[src/rtl/clk_div.sv]
// ============================================================================
//  Module   : clk_div
//  Purpose  : Terminal-count divider producing a one-clk-wide enable strobe
//             every N clk cycles. Defining CLK_DIV_SIM_FAST_EN swaps the
//             ratio to SIM_DIV for short simulations.
//  Revision : 1.0 - initial release
// ============================================================================
`default_nettype none

module clk_div #(
  parameter int DIV_COUNT = 12_500_000,
  parameter int CNT_W     = 24,
  parameter int SIM_DIV   = 4
) (
  input  logic clk,
  input  logic rst,
  output logic clk_en
);

`ifdef CLK_DIV_SIM_FAST_EN
  localparam bit c_fast = 1'b1;
`else
  localparam bit c_fast = 1'b0;
`endif

  localparam int     c_n       = c_fast ? SIM_DIV : DIV_COUNT;
  localparam longint c_n_l     = longint'(c_n);
  localparam longint c_cnt_max = (CNT_W >= 63) ? 64'sh7FFF_FFFF_FFFF_FFFF
                                               : ((64'sd1 <<< CNT_W) - 64'sd1);
  localparam logic [CNT_W-1:0] c_last = CNT_W'(c_n - 1);
  localparam logic [CNT_W-1:0] c_one  = CNT_W'(1);

  // Reject ratios that cannot be represented before anything is built.
  if (c_n < 1) begin : g_bad_ratio
    $error("clk_div: divide ratio %0d must be at least 1", c_n);
  end

  if (c_n_l - 64'sd1 > c_cnt_max) begin : g_bad_width
    $error("clk_div: ratio %0d needs more than CNT_W=%0d counter bits", c_n, CNT_W);
  end

  logic [CNT_W-1:0] r_cnt;
  logic             r_clk_en;
  logic             w_wrap;

  assign w_wrap = (r_cnt == c_last);

  // Compare-and-clear wrap keeps the counter inside 0..N-1 for any CNT_W.
  always_ff @(posedge clk or negedge rst) begin
    if (!rst) begin
      r_cnt    <= '0;
      r_clk_en <= 1'b0;
    end else begin
      if (w_wrap) begin
        r_cnt <= '0;
      end else begin
        r_cnt <= r_cnt + c_one;
      end
      r_clk_en <= w_wrap;
    end
  end

  assign clk_en = r_clk_en;

endmodule

`default_nettype wire

[config.mk]
export PLATFORM = asap7
export DESIGN_NAME = clk_div
export DESIGN_NICKNAME = d
export VERILOG_FILES = /design/src/rtl/clk_div.sv
export SDC_FILE = /design/constraint.sdc
export NUM_CORES = 1
export LEC_CHECK = 0
export CAP_MARGIN = 5
export CORE_MARGIN = 2
export CORE_UTILIZATION = 50
export CORNER = BC
export DETAILED_ROUTE_END_ITERATION = 7
export DONT_BUFFER_PORTS = 1
export PLACE_DENSITY = 0.68
export SYNTH_ARGS = -nofsm -noshare
export SYNTH_HDL_FRONTEND = slang
export SYNTH_SLANG_ARGS = --single-unit
[constraint.sdc]
# times in ps, capacitances in fF
create_clock -name clk -period 260 [get_ports clk]
set_clock_uncertainty 20 [all_clocks]
set_input_delay 26 -clock clk [delete_from_list [all_inputs] [get_ports clk]]
set_output_delay 26 -clock clk [all_outputs]
set_load 2 [all_outputs]
Yosys cells after proc, flatten, opt, wreduce, memory -nomap -nowiden

Cells that the tools add are included.

Flip-flop bits (word level): 25
Input port bits: 2
Output and inout port bits: 1
Word-level logic and storage cells: 5

Add/subtract/negate cells: 1
Equality and inequality tests: 1
Multiplexer cells: 1

Operators by type and width:

| operator                                      | number |
|---|---|
| adder 24 x 1 -> 24 bit, second input constant | 1 |
| == test 24 bit, second input constant         | 1 |
| two-way mux 24 bit                            | 1 |

Depth between registers and ports, before layout

Depth in word-level cells: 2
Depth in mapped cells: 6
Depth with buffers taken out: 4

Worst setup path after synthesis

OpenSTA, ideal clock, no wires.

Path type: flip-flop to flip-flop
From: register r_cnt[0]
To: register r_cnt[14]
Library setup time: 14.7 ps
Arrival: 186.9 ps
Required time: 225.3 ps
Setup slack: 38.4 ps
Cell stages (with the launch flop): 7
Buffers on the path: 2
Clock period less this slack: 221.6 ps
Cell sequence: DFFASRHQNx1 > OR5x1 > BUFx6f > OR3x1 > BUFx6f > OR2x2 > XOR2x2

Cells in the longest elaborated chain, start to end: 2
Elaborated cells on any way between the ends: 3
Those cells by class: add/sub (1); eq/ne (1); mux (1)

RTL lines:

| element                                                  | line   | source |
|---|---|---|
| start, declared                                          | 42     | `logic [CNT_W-1:0] r_cnt;` |
| start signal, assigned                                   | 57     | `r_cnt <= r_cnt + c_one;` |
| adder 24 x 1 -> 24 bit or == test 24 bit (tied branches) | 57, 46 |  |
| two-way mux 24 bit (*)                                   | 54     | `if (w_wrap) begin` |

Every way passes the cells marked *; elsewhere a longest branch is shown, timed or not.

Final worst setup path

Same ends and word-level chain as after synthesis.

==> flow_metrics.tcl <==
set metrics [dict create \
    grt_pass1_vias 987 \
    dr.pass1.iters 2 \
    routabilityCongestion 0.4976 \
    ys_ff_latch 25 \
    fin_crit_ps 231.7 \
    cpMaxStageDelayCell "DFFASRHQNx1" \
    p_per_area_mw_per_mm2 8144 \
    syn_to_final_growth_pct 16.31 \
    synth_area_um2 18.50 \
    fp.dieW_um 10.08 \
    grt_usage_pct 3.463 \
    syn_avg_cell_area_um2 0.1667 \
    drive_gt1_share_pct 23.61 \
    drc 0 \
    drt_iter0_markers 32 \
    synth_fa_ha_area_share_pct 0 \
    setup-tns-final_ps 0 \
    worst_pin_slew_ps 75.97 \
    insertion_delay_ps 36 \
    totalWireLength_um 275 \
    ios 3 \
    cts_setup_buffers 0 \
    dp_hpwl_um 208.8 \
    synth.distinct_cells 20 \
    ant_nets 0 \
    drv_cap 0 \
    m3_length_um 128 \
    numPortBuffers 0 \
    synth-xor-area-share_pct 9.614 \
    dp_cells 178 \
    finalSetupViolations 0 \
    wl_per_cell_um 1.478 \
    nFillCells 188 \
    worst-setup-path-type "register to register" \
    grt_pass1_wl_um 456 \
    synth_comb_area_leader "simple AND/OR/NAND/NOR gates" \
    status "finished, final reports clean" \
    crit_family "simple AND/OR/NAND/NOR gates" \
    netlist_instances 111 \
    crit_arrival_ps 236 \
    fp-row-count 21 \
    core_area_um2 33.99 \
    crit_chain "OR5x1, OR3x1, OR2x2, XOR2x2" \
    post-route-period-util_pct 89.12 \
    cts_resized 0 \
    max_stage_delay_ps 58 \
    worst_ir_drop_vdd_mv 3.041 \
    die_y_um 10.08 \
    post_dp_cell_area_um2 20.78 \
    synth_seq_area_share_pct 51.22 \
    ys_warn_count 1 \
    h-tree-depth 1 \
    hold_path_class "input pin to async pin" \
    n_antenna_cell 0 \
    die_area_um2 101.7 \
    clk_path_buf_depth 2 \
    cp_max_fo 11 \
    relSlewSlack_pct 76.26 \
    grt_start_max_net_pins 26 \
    final_cells 186 \
    wl_m2_um 119 \
    rsz0062_at_grt "no" \
    start_util_pct 54.44 \
    clock_sinks 25 \
    postLayoutCoreUtil_pct 63.32 \
    cts_tree "done" \
    design_power_total_w 0.0001753 \
    layout.nets 147 \
    vias 1127 \
    viasPerCell 6.059 \
    cp.buffers_inverters 0 \
    synth_compound_area_share_pct 7.880 \
    slew_violations 0 \
    clk_pin_slew_ps 29 \
    max_freq_mhz 4316 \
    critPathLaunchType "register" \
    wl_m4_um 22 \
    stdcell_area_um2 21.52 \
    grt-ovfl-total 0 \
    leakagePower_nw 9.605 \
    finalHoldViolCount 0 \
    critPathCaptureType "register" \
    cts_root_buf "BUFx2" \
    numCtsBuffers 3 \
    synth-simple-area-share_pct 27.50 \
    critical_path_required_ps 264 \
]
==> layer usage <==
| metal | up-vias | global-route usage [%] | share of wire [%] |
|---|---|---|---|
| M5 | 0 | 1.117 | 1.5 |
| M4 | 5 | 1.126 | 8.0 |
| M3 | 54 | 6.310 | 47 |
| M7 | - | 0 | 0 |
| M1 | 430 | - | - |
| M2 | 638 | 8.435 | 43 |
| M6 | 0 | 0 | 0 |
==> state kept, by name, indices dropped and copies added, names as in the netlist <==
signal  flops
r_cnt      24
clk_en      1
==> synth_stat cells (all sizes together) <==
| cell | number | area, µm² |
|---|---|---|
| OR4 | 12 | 1.225 |
| DFFASRHQN | 25 | 9.477 |
| XOR2 | 7 | 1.123 |
| XNOR2 | 4 | 0.6561 |
| OR5 | 4 | 0.4666 |
| TIEHI | 1 | 0.04374 |
| AOI211 | 3 | 0.5249 |
| NAND2 | 6 | 0.5249 |
| OA211 | 1 | 0.1166 |
| NOR3 | 1 | 0.1604 |
| BUF | 4 | 0.4374 |
| OR2 | 6 | 0.5249 |
| OR3 | 11 | 0.9623 |
| OAI21 | 7 | 0.8165 |
| AND3 | 6 | 0.5249 |
| AND2 | 4 | 0.3499 |
| NOR2 | 4 | 0.3499 |
| INV | 5 | 0.2187 |
==> per-stage QoR <==
| stage | hold WS (ps) | setup WS [ps] |
|---|---|---|
| 6_report | 11.90 | 28.28 |
| 5_1_grt | 11.19 | 23.09 |
| 4_1_cts | 1.613 | 28.66 |
| 3_5_place_dp | -10.02 | 34.11 |
| 3_3_place_gp | -10.07 | 35.67 |
| 2_1_floorplan | -10.90 | 38.38 |
==> path summary, 6_finish.rpt <==
kind	cells past startpoint	slack (ps)	endpoint	start
worst max register to register	4	28	r_cnt[14]$_DFF_PN0_	r_cnt[0]$_DFF_PN0_
worst max-delay path	4	28	r_cnt[14]$_DFF_PN0_	r_cnt[0]$_DFF_PN0_
max in group asynchronous	4	191	r_cnt[17]$_DFF_PN0_	rst
worst min-delay path	4	12	r_cnt[1]$_DFF_PN0_	rst
worst min register to register	0	23	r_cnt[0]$_DFF_PN0_	r_cnt[0]$_DFF_PN0_
min in group clk	0	23	r_cnt[0]$_DFF_PN0_	r_cnt[0]$_DFF_PN0_
==> cell type report <==
class | instances | area [µm²] | area share (%)
inverter | 5 | 0.2187 | 1.016
multi-input combinational | 76 | 8.325 | 38.69
timing repair buffer | 9 | 0.7290 | 3.388
clock buffer | 4 | 0.4520 | 2.100
sequential | 25 | 9.477 | 44.04
tie | 25 | 1.094 | 5.081
tap | 42 | 1.225 | 5.691
==> kinds of logic (layout without fill, tap and decap cells) <==
family,after synthesis,after routing
AO/OA/AOI/OAI,11,11
buffers and inverters,9,18
other,1,25
flip-flops,25,25
XOR/XNOR,11,11
AND/OR/NAND/NOR,54,54
==> what timing repair did <==
item / CTS / global route
hold buffers: 3 / 1
setup endpoints to repair: 0 / 0
hold endpoints to repair: 25 / 6
==> tightest hold or removal path, stage by stage <==
cell and delay, ps:
BUFx2 10, BUFx2 12, BUFx2 12, BUFx2 38
==> power by group <==
group,switching (W),internal (W),total [W]
sequential,0,0.0000834,0.0000834
clock,0.0000425,0.0000419,0.0000844
combinational,0.00000638,0.00000103,0.00000742
total,0.0000489,0.000126,0.000175
==> cell usage in the layout, fill, tap and decap left out, drive strengths merged <==
cell	instances
NOR3	1
OR5	4
INV	5
BUF	13
XOR2	7
OR2	6
AND2	4
OR4	12
XNOR2	4
OA211	1
OAI21	7
TIEHI	25
DFFASRHQN	25
NOR2	4
NAND2	6
AOI211	3
OR3	11
AND3	6
Power figures use the tool's default switching activity.
